This design was run with modified .lib files in place of the original ASAP7 PDK's. Gate delays, capacitances and power were changed (see the excerpt below), so these are not the results of the original ASAP7. The PDK's .lef, .gds and wire RC files are unchanged.

[config.mk]
export PLATFORM = asap7
export DESIGN_NAME = mem_req_arbiter
export DESIGN_NICKNAME = d
export VERILOG_FILES = /design/src/rtl/mem_arb_pkg.sv /design/src/rtl/mem_req_slot.sv /design/src/rtl/mem_req_arbiter.sv
export SDC_FILE = /design/constraint.sdc
export NUM_CORES = 2
export LEC_CHECK = 0
export BUFFER_PORTS_ARGS = -buffer_cell BUFx2_ASAP7_75t_R
export CORE_ASPECT_RATIO = 0.5
export CORE_MARGIN = 2
export CORE_UTILIZATION = 40
export CORNER = TC
export CTS_CLUSTER_SIZE = 28
export DETAILED_ROUTE_END_ITERATION = 8
export GPL_ROUTABILITY_DRIVEN = 0
export PLACE_DENSITY_LB_ADDON = 0.15
export SYNTH_ARGS = -nofsm -noshare
export SYNTH_HDL_FRONTEND = slang
export SYNTH_SLANG_ARGS = --single-unit
export TC_NLDM_LIB_FILES = /design/modified/asap7sc7p5t_AO_RVT_TT_nldm_211120.lib /design/modified/asap7sc7p5t_INVBUF_RVT_TT_nldm_220122.lib /design/modified/asap7sc7p5t_OA_RVT_TT_nldm_211120.lib /design/modified/asap7sc7p5t_SIMPLE_RVT_TT_nldm_211120.lib /design/modified/asap7sc7p5t_SEQ_RVT_TT_nldm_220123.lib
[constraint.sdc]
# times in ps, capacitances in fF
create_clock -name clk -period 435 [get_ports clk]
set_input_delay 87 -clock clk [delete_from_list [all_inputs] [get_ports clk]]
set_output_delay 87 -clock clk [all_outputs]
set_load 1 [all_outputs]
[src/rtl/mem_arb_pkg.sv]
// Shared definitions for the memory request arbiter.
//   - line payload widths (address, data, byte mask)
//   - requester index constants
//   - arbiter FSM state encoding
package mem_arb_pkg;

    localparam int ADDR_W = 32;
    localparam int DATA_W = 128;
    localparam int MASK_W = 16;
    localparam int N_REQ  = 2;

    // A write slot stores {addr, data, mask}; a read slot stores addr only.
    localparam int WPAY_W = ADDR_W + DATA_W + MASK_W;

    localparam int REQ_UART = 0;
    localparam int REQ_DC   = 1;

    typedef enum logic [1:0] {
        IDLE   = 2'd0,
        ISSUE  = 2'd1,
        WAIT_W = 2'd2,
        WAIT_R = 2'd3
    } arb_state_t;

endpackage

[src/rtl/mem_req_slot.sv]
// One pending-request slot: valid bit plus payload register.
// Ports:
//   clk, rst  - clock, synchronous active-high reset
//   set       - request pulse; captures pay_in when the slot is free
//   clr       - slot is being issued this cycle
//   pay_in    - payload presented with the pulse
//   valid     - slot holds a pending request
//   pay       - stored payload
//   overrun   - pulse dropped because the slot was already occupied
module mem_req_slot #(
    parameter int PAY_W = 32
) (
    input  logic             clk,
    input  logic             rst,
    input  logic             set,
    input  logic             clr,
    input  logic [PAY_W-1:0] pay_in,
    output logic             valid,
    output logic [PAY_W-1:0] pay,
    output logic             overrun
);

    logic             valid_reg;
    logic [PAY_W-1:0] pay_reg;

    // A pulse landing on the issue cycle is accepted: the old entry is
    // leaving, so the new one takes its place (set wins over clear).
    assign overrun = set && valid_reg && !clr;

    always_ff @(posedge clk) begin
        if (rst) begin
            valid_reg <= 1'b0;
            pay_reg   <= '0;
        end else if (set && (!valid_reg || clr)) begin
            valid_reg <= 1'b1;
            pay_reg   <= pay_in;
        end else if (clr) begin
            valid_reg <= 1'b0;
        end
    end

    assign valid = valid_reg;
    assign pay   = pay_reg;

endmodule

[src/rtl/mem_req_arbiter.sv]
// Shares one line-request bus master port between the UART debug loader
// (requester 0) and the data-cache fill/writeback path (requester 1).
// Request pulses are parked in four slots ({W,R} x {UART,DC}); the FSM
// grants round-robin between requesters (write before read within one),
// runs one downstream transaction at a time and routes completions and
// read data back to the owner. A timeout aborts a stuck transaction.
// Ports:
//   clk, rst                         - clock, synchronous active-high reset
//   r_wstart_rq/r_win_addr/r_in_wdata/r_in_mask - per-requester write req
//   r_rstart_rq/r_rin_addr           - per-requester read request
//   r_finish_wresp/r_finish_mrd      - per-requester done pulses
//   r_rdat_m_data/r_rdat_m_valid     - read data (shared) + per-owner valid
//   r_busy                           - requester has pending/in-flight work
//   m_*                              - downstream bus master side
//   err_timeout/err_overrun          - sticky error flags
module mem_req_arbiter
    import mem_arb_pkg::*;
#(
    parameter int             TMO_W      = 16,
    parameter logic [TMO_W-1:0] TMO_CYCLES = {TMO_W{1'b1}}
) (
    input  logic         clk,
    input  logic         rst,
    input  logic [1:0]   r_wstart_rq,
    input  logic [63:0]  r_win_addr,
    input  logic [255:0] r_in_wdata,
    input  logic [31:0]  r_in_mask,
    output logic [1:0]   r_finish_wresp,
    input  logic [1:0]   r_rstart_rq,
    input  logic [63:0]  r_rin_addr,
    output logic [127:0] r_rdat_m_data,
    output logic [1:0]   r_rdat_m_valid,
    output logic [1:0]   r_finish_mrd,
    output logic [1:0]   r_busy,
    output logic         m_wstart_rq,
    output logic [31:0]  m_win_addr,
    output logic [127:0] m_in_wdata,
    output logic [15:0]  m_in_mask,
    input  logic         m_finish_wresp,
    output logic         m_rstart_rq,
    output logic [31:0]  m_rin_addr,
    input  logic [127:0] m_rdat_m_data,
    input  logic         m_rdat_m_valid,
    input  logic         m_finish_mrd,
    output logic         err_timeout,
    output logic         err_overrun
);

    arb_state_t       state_reg;
    logic             owner_reg;
    logic             is_write_reg;
    logic             rr_reg;
    logic [TMO_W-1:0] tmo_cnt_reg;
    logic [TMO_W-1:0] tmo_inc;

    logic [1:0]        w_valid, r_valid, w_clr, r_clr, w_ovr, r_ovr, pend;
    logic [WPAY_W-1:0] w_pay [N_REQ];
    logic [ADDR_W-1:0] r_pay [N_REQ];
    logic              pick;

    genvar gi;
    generate
        for (gi = 0; gi < N_REQ; gi++) begin : g_req
            localparam logic ID = 1'(gi);

            assign w_clr[gi] = (state_reg == ISSUE) && (owner_reg == ID) && is_write_reg;
            assign r_clr[gi] = (state_reg == ISSUE) && (owner_reg == ID) && !is_write_reg;

            mem_req_slot #(.PAY_W(WPAY_W)) u_wslot (
                .clk     (clk),
                .rst     (rst),
                .set     (r_wstart_rq[gi]),
                .clr     (w_clr[gi]),
                .pay_in  ({r_win_addr[gi*ADDR_W +: ADDR_W],
                           r_in_wdata[gi*DATA_W +: DATA_W],
                           r_in_mask[gi*MASK_W +: MASK_W]}),
                .valid   (w_valid[gi]),
                .pay     (w_pay[gi]),
                .overrun (w_ovr[gi])
            );

            mem_req_slot #(.PAY_W(ADDR_W)) u_rslot (
                .clk     (clk),
                .rst     (rst),
                .set     (r_rstart_rq[gi]),
                .clr     (r_clr[gi]),
                .pay_in  (r_rin_addr[gi*ADDR_W +: ADDR_W]),
                .valid   (r_valid[gi]),
                .pay     (r_pay[gi]),
                .overrun (r_ovr[gi])
            );

            assign r_busy[gi] = w_valid[gi] || r_valid[gi] ||
                                ((state_reg != IDLE) && (owner_reg == ID));
        end
    endgenerate

    assign pend = w_valid | r_valid;
    // Round-robin: the pointer's requester if it has work, else the other.
    assign pick = pend[rr_reg] ? rr_reg : ~rr_reg;

    assign tmo_inc = (tmo_cnt_reg == {TMO_W{1'b1}}) ? tmo_cnt_reg : tmo_cnt_reg + 1'b1;

    always_ff @(posedge clk) begin
        if (rst) begin
            state_reg      <= IDLE;
            owner_reg      <= 1'b0;
            is_write_reg   <= 1'b0;
            rr_reg         <= 1'b0;
            tmo_cnt_reg    <= '0;
            m_wstart_rq    <= 1'b0;
            m_rstart_rq    <= 1'b0;
            m_win_addr     <= '0;
            m_in_wdata     <= '0;
            m_in_mask      <= '0;
            m_rin_addr     <= '0;
            r_finish_wresp <= '0;
            r_finish_mrd   <= '0;
            r_rdat_m_valid <= '0;
            r_rdat_m_data  <= '0;
            err_timeout    <= 1'b0;
            err_overrun    <= 1'b0;
        end else begin
            // Start and completion outputs are single-cycle pulses.
            m_wstart_rq    <= 1'b0;
            m_rstart_rq    <= 1'b0;
            r_finish_wresp <= '0;
            r_finish_mrd   <= '0;
            r_rdat_m_valid <= '0;

            if ((w_ovr | r_ovr) != 2'b00) begin
                err_overrun <= 1'b1;
            end

            case (state_reg)
                IDLE: begin
                    if (pend != 2'b00) begin
                        owner_reg    <= pick;
                        is_write_reg <= w_valid[pick];
                        rr_reg       <= ~pick;
                        state_reg    <= ISSUE;
                    end
                end

                ISSUE: begin
                    tmo_cnt_reg <= '0;
                    if (is_write_reg) begin
                        m_wstart_rq <= 1'b1;
                        {m_win_addr, m_in_wdata, m_in_mask} <= w_pay[owner_reg];
                        state_reg   <= WAIT_W;
                    end else begin
                        m_rstart_rq <= 1'b1;
                        m_rin_addr  <= r_pay[owner_reg];
                        state_reg   <= WAIT_R;
                    end
                end

                WAIT_W: begin
                    if (m_finish_wresp) begin
                        r_finish_wresp[owner_reg] <= 1'b1;
                        state_reg                 <= IDLE;
                    end else begin
                        tmo_cnt_reg <= tmo_inc;
                        if (tmo_inc == TMO_CYCLES) begin
                            err_timeout               <= 1'b1;
                            r_finish_wresp[owner_reg] <= 1'b1;
                            state_reg                 <= IDLE;
                        end
                    end
                end

                WAIT_R: begin
                    // Beat and finish registered together keep their order.
                    if (m_rdat_m_valid) begin
                        r_rdat_m_data             <= m_rdat_m_data;
                        r_rdat_m_valid[owner_reg] <= 1'b1;
                    end
                    if (m_finish_mrd) begin
                        r_finish_mrd[owner_reg] <= 1'b1;
                        state_reg               <= IDLE;
                    end else begin
                        tmo_cnt_reg <= tmo_inc;
                        if (tmo_inc == TMO_CYCLES) begin
                            err_timeout             <= 1'b1;
                            r_finish_mrd[owner_reg] <= 1'b1;
                            state_reg               <= IDLE;
                        end
                    end
                end

                default: state_reg <= IDLE;
            endcase
        end
    end

endmodule

[asap7_excerpts/config.mk]
# From asap7/config.mk (excerpt)
# The design's config.mk overrides what is set with ?=.
export DONT_USE_CELLS          = *x1p*_ASAP7* *xp*_ASAP7*
export DONT_USE_CELLS          += SDF* ICG*
export PLACE_DENSITY ?= 0.60
export MIN_ROUTING_LAYER       ?= M2
export MIN_CLK_ROUTING_LAYER   ?= M4
export MAX_ROUTING_LAYER       ?= M7
[asap7_excerpts/tech.lef]
# From asap7/lef/asap7_tech_1x_201209.lef (excerpt)
LAYER M1
  TYPE ROUTING ;
  DIRECTION VERTICAL ;
  PITCH 0.036 ;
  WIDTH 0.018 ;
END M1
LAYER M2
  TYPE ROUTING ;
  DIRECTION HORIZONTAL ;
  WIDTH 0.018 ;
  PITCH 0.045 0.036 ;
END M2
LAYER M3
  TYPE ROUTING ;
  DIRECTION VERTICAL ;
  PITCH 0.036 ;
  WIDTH 0.018 ;
END M3
LAYER M4
  TYPE ROUTING ;
  DIRECTION HORIZONTAL ;
  PITCH 0.048 ;
  WIDTH 0.024 ;
END M4
LAYER M5
  TYPE ROUTING ;
  DIRECTION VERTICAL ;
  PITCH 0.048 ;
  WIDTH 0.024 ;
END M5
LAYER M6
  TYPE ROUTING ;
  DIRECTION HORIZONTAL ;
  PITCH 0.064 ;
  WIDTH 0.032 ;
END M6
LAYER M7
  TYPE ROUTING ;
  DIRECTION VERTICAL ;
  PITCH 0.064 ;
  WIDTH 0.032 ;
  TYPE ROUTING ;
  DIRECTION VERTICAL ;
END M7
# From asap7/lef/asap7sc7p5t_28_R_1x_220121a.lef (excerpt)
SITE asap7sc7p5t
  CLASS CORE ;
  SIZE 0.054 BY 0.270 ;
END asap7sc7p5t
[asap7_excerpts/setRC.tcl]
# From asap7/setRC.tcl (excerpt)
# kohm/um and fF/um, for estimates until the routed wires are extracted.
set_layer_rc -layer M2 -resistance 4.62311E-02 -capacitance 1.84542E-01
set_layer_rc -layer M3 -resistance 3.63251E-02 -capacitance 1.53955E-01
set_layer_rc -layer M4 -resistance 2.03083E-02 -capacitance 1.89434E-01
set_layer_rc -layer M5 -resistance 1.93005E-02 -capacitance 1.71593E-01
set_layer_rc -layer M6 -resistance 1.18619E-02 -capacitance 1.76146E-01
set_layer_rc -layer M7 -resistance 1.25311E-02 -capacitance 1.47030E-01
set_wire_rc -signal -resistance 3.23151E-02 -capacitance 1.73323E-01
set_wire_rc -clock -resistance 5.13971E-02 -capacitance 1.44549E-01
[asap7_excerpts/modified/cells.lib]
/* Modified .lib (not the original ASAP7 values) */
/* Excerpt of the modified library that the flow read. It holds, for a selection of cell families,
   the type with the most instances after synthesis. Some cells of the worst setup path after
   synthesis are included. Some of that path's arcs have their delay table, with only the index
   points near the path's slews and loads. Of an arc's conditions, only those that set its delay on
   the path are kept. The other tables are samples, cut to their first index points. Units and
   nominal conditions, the same in each file, are given once. Everything else is left out. */
/* /design/modified/asap7sc7p5t_AO_RVT_TT_nldm_211120.lib (modified) */
library (asap7sc7p5t_AO_RVT_TT_nldm_211120) {
  delay_model : table_lookup;
  capacitive_load_unit (1,ff);
  leakage_power_unit : "1pW";
  time_unit : "1ps";
  voltage_unit : "1V";
  nom_voltage : 0.7;
  lu_table_template (delay_template_7x7_x1) {
    variable_1 : input_net_transition;
    variable_2 : total_output_net_capacitance;
  }
  cell (AO21x1_ASAP7_75t_R) {
    area : 0.08748;
    pin (Y) {
      direction : output;
      function : "(A1 * A2) + (B)";
      max_capacitance : 46.08;
      timing () {
        related_pin : "A2";
        timing_sense : positive_unate;
        timing_type : combinational;
        cell_rise (delay_template_7x7_x1) {
          index_1 ("40, 80, 160");
          index_2 ("2.88, 5.76");
          values ( \
            "49.0542, 65.3817", \
            "56.878, 73.3067", \
            "67.3629, 83.6694" \
          );
        }
      }
    }
    pin (A1) {
      direction : input;
      capacitance : 0.839598;
    }
    pin (A2) {
      direction : input;
      capacitance : 0.86073;
    }
    pin (B) {
      direction : input;
      capacitance : 0.861813;
    }
  }
  cell (AOI211x1_ASAP7_75t_R) {
    area : 0.17496;
    leakage_power () {
      value : 123.12;
    }
    pin (Y) {
      direction : output;
      function : "(!A1 * !B * !C) + (!A2 * !B * !C)";
      max_capacitance : 46.08;
    }
    pin (A1) {
      direction : input;
      capacitance : 1.24024;
    }
    pin (A2) {
      direction : input;
      capacitance : 1.36664;
    }
    pin (B) {
      direction : input;
      capacitance : 1.32981;
    }
    pin (C) {
      direction : input;
      capacitance : 1.45593;
    }
  }
}
/* /design/modified/asap7sc7p5t_INVBUF_RVT_TT_nldm_220122.lib (modified) */
library (asap7sc7p5t_INVBUF_RVT_TT_nldm_211120) {
  lu_table_template (delay_template_7x7_x1) {
    variable_1 : input_net_transition;
    variable_2 : total_output_net_capacitance;
  }
  cell (BUFx2_ASAP7_75t_R) {
    area : 0.0729;
    leakage_power () {
      value : 238.745;
    }
    pin (Y) {
      direction : output;
      function : "A";
      max_capacitance : 92.16;
    }
    pin (A) {
      direction : input;
      capacitance : 0.534279;
    }
  }
  cell (BUFx3_ASAP7_75t_R) {
    area : 0.08748;
    pin (Y) {
      direction : output;
      function : "A";
      max_capacitance : 92.16;
      timing () {
        related_pin : "A";
        timing_sense : positive_unate;
        timing_type : combinational;
        cell_fall (delay_template_7x7_x1) {
          index_1 ("20, 40, 80");
          index_2 ("5.76, 11.52");
          values ( \
            "27.9728, 34.4761", \
            "34.4179, 41.1153", \
            "43.3931, 50.3196" \
          );
        }
      }
    }
    pin (A) {
      direction : input;
      capacitance : 0.62959;
    }
  }
  cell (INVx1_ASAP7_75t_R) {
    area : 0.04374;
    leakage_power () {
      value : 56.7863;
    }
    pin (Y) {
      direction : output;
      function : "!A";
      max_capacitance : 46.08;
      timing () {
        related_pin : "A";
        timing_sense : negative_unate;
        timing_type : combinational;
        cell_rise (delay_template_7x7_x1) {
          index_1 ("40, 80, 160");
          index_2 ("0.72, 1.44, 2.88");
          values ( \
            "27.4573, 36.2225, 49.4132", \
            "36.8967, 49.2158, 67.7962", \
            "49.9891, 67.0332, 92.8568" \
          );
        }
      }
    }
    pin (A) {
      direction : input;
      capacitance : 0.762511;
    }
  }
}
/* /design/modified/asap7sc7p5t_OA_RVT_TT_nldm_211120.lib (modified) */
library (asap7sc7p5t_OA_RVT_TT_nldm_211120) {
  lu_table_template (delay_template_7x7_x1) {
    variable_1 : input_net_transition;
    variable_2 : total_output_net_capacitance;
  }
  power_lut_template (power_template_7x7_x1) {
    variable_1 : input_transition_time;
    variable_2 : total_output_net_capacitance;
  }
  cell (OA211x2_ASAP7_75t_R) {
    area : 0.11664;
    leakage_power () {
      value : 255.098;
    }
    pin (Y) {
      direction : output;
      function : "(A1 * B * C) + (A2 * B * C)";
      max_capacitance : 92.16;
      timing () {
        related_pin : "B";
        timing_sense : positive_unate;
        timing_type : combinational;
        when : "(A1 * !A2 * C)";
        cell_rise (delay_template_7x7_x1) {
          index_1 ("20, 40");
          index_2 ("1.44, 2.88, 5.76");
          values ( \
            "45.2161, 51.3433, 61.5784", \
            "52.2073, 58.2216, 68.515" \
          );
        }
      }
      internal_power () {
        related_pin : "C";
        when : "(!A1 * A2 * B)";
        rise_power (power_template_7x7_x1) {
          index_1 ("5, 10");
          index_2 ("1.44, 2.88");
          values ( \
            "0.16603, 0.171484", \
            "0.164291, 0.169868" \
          );
        }
      }
    }
    pin (A1) {
      direction : input;
      capacitance : 0.483211;
    }
    pin (A2) {
      direction : input;
      capacitance : 0.511739;
    }
    pin (B) {
      direction : input;
      capacitance : 0.389874;
    }
    pin (C) {
      direction : input;
      capacitance : 0.400409;
    }
  }
}
/* /design/modified/asap7sc7p5t_SIMPLE_RVT_TT_nldm_211120.lib (modified) */
library (asap7sc7p5t_SIMPLE_RVT_TT_nldm_211120) {
  lu_table_template (delay_template_7x7_x1) {
    variable_1 : input_net_transition;
    variable_2 : total_output_net_capacitance;
  }
  power_lut_template (power_template_7x7_x1) {
    variable_1 : input_transition_time;
    variable_2 : total_output_net_capacitance;
  }
  cell (AND2x2_ASAP7_75t_R) {
    area : 0.08748;
    leakage_power () {
      value : 182.739;
    }
    pin (Y) {
      direction : output;
      function : "(A * B)";
      max_capacitance : 92.16;
    }
    pin (A) {
      direction : input;
      capacitance : 0.575158;
    }
    pin (B) {
      direction : input;
      capacitance : 0.626323;
    }
  }
  cell (AND3x2_ASAP7_75t_R) {
    area : 0.10206;
    pin (Y) {
      direction : output;
      function : "(A * B * C)";
      max_capacitance : 92.16;
      timing () {
        related_pin : "A";
        timing_sense : positive_unate;
        timing_type : combinational;
        cell_rise (delay_template_7x7_x1) {
          index_1 ("40, 80, 160");
          index_2 ("1.44, 2.88, 5.76");
          values ( \
            "64.7101, 72.1324, 84.4957", \
            "79.5314, 87.1754, 99.7619", \
            "100.255, 108.232, 120.744" \
          );
        }
      }
    }
    pin (A) {
      direction : input;
      capacitance : 0.702645;
    }
    pin (B) {
      direction : input;
      capacitance : 0.655458;
    }
    pin (C) {
      direction : input;
      capacitance : 0.695096;
    }
  }
  cell (NAND2x1_ASAP7_75t_R) {
    area : 0.08748;
    leakage_power () {
      value : 125.905;
    }
    pin (Y) {
      direction : output;
      function : "(!A) + (!B)";
      max_capacitance : 46.08;
      timing () {
        related_pin : "B";
        timing_sense : negative_unate;
        timing_type : combinational;
        cell_rise (delay_template_7x7_x1) {
          index_1 ("10, 20, 40");
          index_2 ("0.72, 1.44, 2.88");
          values ( \
            "16.3608, 21.2014, 30.6581", \
            "21.4265, 27.0156, 36.4689", \
            "28.6192, 36.2448, 48.1168" \
          );
        }
      }
      internal_power () {
        related_pin : "B";
        rise_power (power_template_7x7_x1) {
          index_1 ("5, 10, 20");
          index_2 ("0.72, 1.44, 2.88");
          values ( \
            "0.149299, 0.155238, 0.160048", \
            "0.143426, 0.148079, 0.153461", \
            "0.137615, 0.141156, 0.146519" \
          );
        }
      }
    }
    pin (A) {
      direction : input;
      capacitance : 1.39616;
    }
    pin (B) {
      direction : input;
      capacitance : 1.39637;
    }
  }
  cell (NOR2x1_ASAP7_75t_R) {
    area : 0.08748;
    leakage_power () {
      value : 88.6278;
    }
    pin (Y) {
      direction : output;
      function : "(!A * !B)";
      max_capacitance : 46.08;
      timing () {
        related_pin : "A";
        timing_sense : negative_unate;
        timing_type : combinational;
        cell_rise (delay_template_7x7_x1) {
          index_1 ("5, 10");
          index_2 ("0.72, 1.44");
          values ( \
            "10.8255, 14.098", \
            "12.5793, 15.8777" \
          );
        }
      }
    }
    pin (A) {
      direction : input;
      capacitance : 1.45197;
    }
    pin (B) {
      direction : input;
      capacitance : 1.47491;
    }
  }
  cell (OR2x2_ASAP7_75t_R) {
    area : 0.08748;
    leakage_power () {
      value : 241.799;
    }
    pin (Y) {
      direction : output;
      function : "(A) + (B)";
      max_capacitance : 92.16;
      timing () {
        related_pin : "A";
        timing_sense : positive_unate;
        timing_type : combinational;
        cell_rise (delay_template_7x7_x1) {
          index_1 ("5, 10");
          index_2 ("1.44, 2.88");
          values ( \
            "22.2412, 26.2967", \
            "24.3619, 28.4366" \
          );
        }
      }
    }
    pin (A) {
      direction : input;
      capacitance : 0.582725;
    }
    pin (B) {
      direction : input;
      capacitance : 0.598879;
    }
  }
  cell (XNOR2x2_ASAP7_75t_R) {
    area : 0.16038;
    leakage_power () {
      value : 345.344;
    }
    pin (Y) {
      direction : output;
      function : "(A * B) + (!A * !B)";
      max_capacitance : 92.16;
      timing () {
        related_pin : "A";
        timing_sense : positive_unate;
        timing_type : combinational;
        when : "B";
        cell_rise (delay_template_7x7_x1) {
          index_1 ("5, 10");
          index_2 ("1.44, 2.88");
          values ( \
            "25.2488, 29.5099", \
            "26.5801, 30.8406" \
          );
        }
      }
    }
    pin (A) {
      direction : input;
      capacitance : 1.42008;
    }
    pin (B) {
      direction : input;
      capacitance : 1.37291;
    }
  }
}
/* /design/modified/asap7sc7p5t_SEQ_RVT_TT_nldm_220123.lib (modified) */
library (asap7sc7p5t_SEQ_RVT_TT_nldm_220123) {
  lu_table_template (delay_template_7x7) {
    variable_1 : input_net_transition;
    variable_2 : total_output_net_capacitance;
  }
  power_lut_template (passive_power_template_7x1) {
    variable_1 : input_transition_time;
  }
  cell (DFFHQNx1_ASAP7_75t_R) {
    area : 0.2916;
    leakage_power () {
      value : 296.361;
    }
    pin (QN) {
      direction : output;
      function : "IQN";
      max_capacitance : 46.08;
      timing () {
        related_pin : "CLK";
        timing_sense : non_unate;
        timing_type : rising_edge;
        cell_fall (delay_template_7x7) {
          index_1 ("5, 10");
          index_2 ("1.44, 2.88");
          values ( \
            "64.299, 74.86", \
            "66.5055, 77.0675" \
          );
        }
      }
    }
    pin (CLK) {
      direction : input;
      capacitance : 0.697862;
      internal_power () {
        when : "(!D * !QN)";
        fall_power (passive_power_template_7x1) {
          index_1 ("5, 10");
          values ( \
            "0.361517, 0.359355" \
          );
        }
      }
    }
    pin (D) {
      direction : input;
      capacitance : 0.821468;
    }
    ff (IQN,IQNN) {
      clocked_on : "CLK";
      next_state : "!D";
    }
  }
}
The following results are with the modified .lib, not the original.
# == Cells and area after synthesis, for the excerpt's cell types ==
# synth_cell_usage
lib_cell,n,total_area_um2
DFFHQNx1,787,229.489
OA211x2,754,87.947
NAND2x1,551,48.201
INVx1,367,16.053
BUFx2,275,20.048
OR2x2,217,18.983
AOI211x1,210,36.742
BUFx3,27,2.362
AO21x1,19,1.662
NOR2x1,18,1.575
AND2x2,11,0.962
XNOR2x2,4,0.642
AND3x2,1,0.102
other types (20),105,12.160
total,3346,476.926

# == Slew, load and delay along the worst setup path after synthesis ==
# No wires, ideal clock.
# synth_launch
kind,register to register
launch_clk_at_ps,0.0
# synth_arcs
lib_cell,pins,edge_in_out,input_transition_ps,fanout,output_load_fF,cell_delay_ps,out_arrival_ps
DFFHQNx1,CLK->QN,rise->fall,0.0,4,2.85,72.5,72.5
INVx1,A->Y,fall->rise,44.2,2,1.38,36.8,109.3
AND3x2,A->Y,rise->rise,41.9,8,5.52,84.2,193.5
AO21x1,A2->Y,rise->rise,57.0,2,3.64,56.7,250.2
NAND2x2,B->Y,rise->fall,51.2,10,5.44,39.4,289.6
BUFx3,A->Y,fall->fall,47.6,10,10.04,41.1,330.7
BUFx4f,A->Y,fall->fall,27.6,10,13.96,35.6,366.4
NAND2x1,B->Y,fall->rise,28.1,1,0.39,21.4,387.8
OA211x2,B->Y,rise->rise,27.9,1,0.82,45.4,433.1
# synth_path_end
arrival_ps,433.1
required_time_ps,408.0
path_slack_ps,-25.1

The following results are with the modified .lib, not the original.
==> flow_summary.ini <==
[final_layout]
multi_input_area_sq_um = 210.2
final_area_sq_um = 582.6
regArea_sq_um = 229.5
drive_gt1_share_pct = 53.44
largest_reg_flops = 352
fillers = 5830
syn2layout_area_growth_pct = 22.15
num-nets-final = 4748
final_cell_mix = BUFx2, DFFHQNx1, OA211x2
antennaDiodeCount = 0
final_core_util_pct = 49.72
instances_no_fill = 4450
layout_commonest_cell = BUFx2

[cts]
htree_levels = 2
clockBufferDepth = 3
insertion_delay_ps = 93
clkSlewWorstSetupHoldPaths_ps = 22
cts_root_buffer = BUFx16f
cts_sinks = 787
cts_buffers = 45
tritoncts = done

[floorplanning]
ios = 901
core-area_sq_mm = 0.001172
die-area_sq_mm = 0.001501
start_util_pct = 40.70
die_h_um = 28.42
num_rows = 89
die-width_um = 52.83

[worst_hold_path]
hold_end = m_rin_addr[12]
hold_class = primary input to register
whs_path_depth = 2
hp-start = rst

[global_routing]
track_usage_pct = 11.06
grt_pass1_vias = 32057
grt_overflow = 0
grt_start_max_net_pins = 163
grt_pass1_wl_um = 20550

[worst_setup_path]
startpoint_type = primary input
cpMaxStageDelayCell = OA211x2
worstPathArrival_ps = 552
reg2reg_slack_ps = -8
r2r_start = is_write_reg
slowest_delay_ps = 172
worstSetupPathType = primary input to register
cp_data_required_time_ps = 509
worstRegToRegCells = 9
crit_family = compound AO/OA/AOI/OAI gates
reg2reg_to = g_req[1].u_wslot.pay[67]
critical_path_buf_inv_count = 4
crit_fanout = 162
endpoint_kind = register
crit_chain = BUFx8 > INVx4 > BUFx10 > BUFx24 > OA211x2

[place]
dpl-instance-area_sq_um = 544.5
port_buffers = 900
dp_hpwl_um = 10800
dpl.cell_count = 4305

[pwr]
p_per_area_mw_per_mm2 = 8278
max-vdd-ir-drop_uv = 5601
p_leak_nw = 835.6

[drt]
wl_m4_um = 1335
num_vias = 35564
m2_length_um = 5003
wirelength_um = 14970
vias_per_cell = 7.992
ant_nets = 0
drt-initial-drc-count = 728
drc_errors = 0
drtPass1Iterations = 5
wl_m3_um = 7052
wire_per_inst_um = 3.364

[logic_synthesis]
ys_warn_count = 1
synth_cells = 3346
synth_area_leaders = DFFHQNx1, OA211x2, NAND2x1
synth_area_sq_um = 476.9
ys_ff_latch = 787
synth_top_area_share_pct = 48.12
synth_nets = 3899
synthArstFlopShare_pct = 0
avgSynthCellArea_sq_um = 0.1425
synth_top_flop_cell = DFFHQNx1
synth_area_leader_cell = DFFHQNx1
synthDistinctLibCells = 33
ys_seq_area_share_pct = 48.12

[sta]
finClkSkew_ps = 10.63
finalSetupViolCount = 118
finalCriticalPeriod_ps = 477.9
fin_ws_ps = -42.90
drv_slew = 26
max_freq_mhz = 2092
tightest_slew_ps = 325.2
relSlewSlack_pct = -1.623
whs_ps = 32.02
period_share_pct = 109.9
rsz0062_at_grt = true
hold_viol = 0

[run_status]
violations = max-slew violations, negative setup slack
status = finished, violations left

[job]
maxCapViolCount = 0
## power by group
group | switching [mW] | total [mW] | leakage [nW] | internal [mW]
Combinational | 0.634 | 1.15 | 549 | 0.516
Sequential | 0.175 | 1.71 | 227 | 1.53
Clock | 0.995 | 1.96 | 59.3 | 0.968
## worst max path at each step
stage                         from                   endpoint  slack (ps)  depth (start not counted)
finish                         rst  g_req[0].u_wslot.pay[106]         -43                          5
global route          is_write_reg   g_req[0].u_wslot.pay[96]         -15                          9
CTS                   state_reg[0]  g_req[0].u_wslot.pay[105]          -4                          9
detailed placement    is_write_reg  g_req[0].u_wslot.pay[168]        -0.9                          7
global placement               rst  g_req[1].u_wslot.pay[106]         -41                          4
floorplan           tmo_cnt_reg[7]               state_reg[0]          -8                          8
## what timing repair did
item                                    CTS  global route
gates cloned                              1            22
hold buffers                              0             0
pin swaps                                 4            25
endpoints found under the setup margin   97           361
setup buffers                             5            38
endpoints found under the hold margin     0             0
resized for setup                        13           101
## layer usage
layer | share of wire, % | global-route usage (%) | up-vias
M1 | - | - | 13160
M2 | 33 | 21.26 | 19452
M3 | 47 | 22.58 | 2072
M4 | 8.9 | 4.084 | 876
M5 | 11 | 6.368 | 4
M6 | 0 | 0 | 0
M7 | 0 | 0 | -
## Yosys cell counts, types with 2 or more instances
cell type    n
DFFHQNx1   787
OA211x2    754
NAND2x1    551
INVx1      367
BUFx2      275
OR2x2      217
AOI211x1   210
BUFx3       27
OA21x2      27
AO21x1      19
NOR2x1      18
OR3x1       14
AND2x2      11
BUFx4f      11
AND3x1       8
OR4x1        8
AOI21x1      6
NOR3x1       5
OAI22x1      4
XNOR2x2      4
AO32x1       3
OA22x2       3
OA31x2       3
OAI21x1      3
AO211x2      2
OR5x1        2
## kinds of logic after synthesis
family	after synthesis	synth area share, %
and+or+nand+nor	837	15.48
AOI/OAI and AO/OA	1036	27.88
DFF	787	48.12
xor gates and xnor gates	5	0.1681
buffers and inverters	681	8.349
## cell type report
class                           instances  area share [%]
Sequential cell                       787           39.40
Multi-Input combinational cell       1878           36.09
Tap cell                              223           1.116
Timing Repair Buffer                 1115           16.79
Inverter                              368           2.790
Clock inverter                         32          0.3929
Clock buffer                           47           3.429
## worst reg2reg max path, delay by kind of cell (launching register included)
family                 cells  stage delay (ps)
AND/OR/NAND/NOR            3              149
buffers and inverters      4              128
flip-flops                 1               78
AO/OA/AOI/OAI              2               67
## through the flow
step / worst slack, ps / TNS (ps) / power (mW)
6_report: -42.90 / -2376 / 4.823
3_3_place_gp: -40.76 / -3196 / 2.820
5_1_grt: -15.20 / -1299 / 4.964
3_5_place_dp: -0.9440 / -1.879 / 2.824
2_1_floorplan: -8.277 / -71.56 / 2.498
4_1_cts: -3.799 / -39.53 / 4.766
No activity file was read; power rests on OpenSTA's default activity.
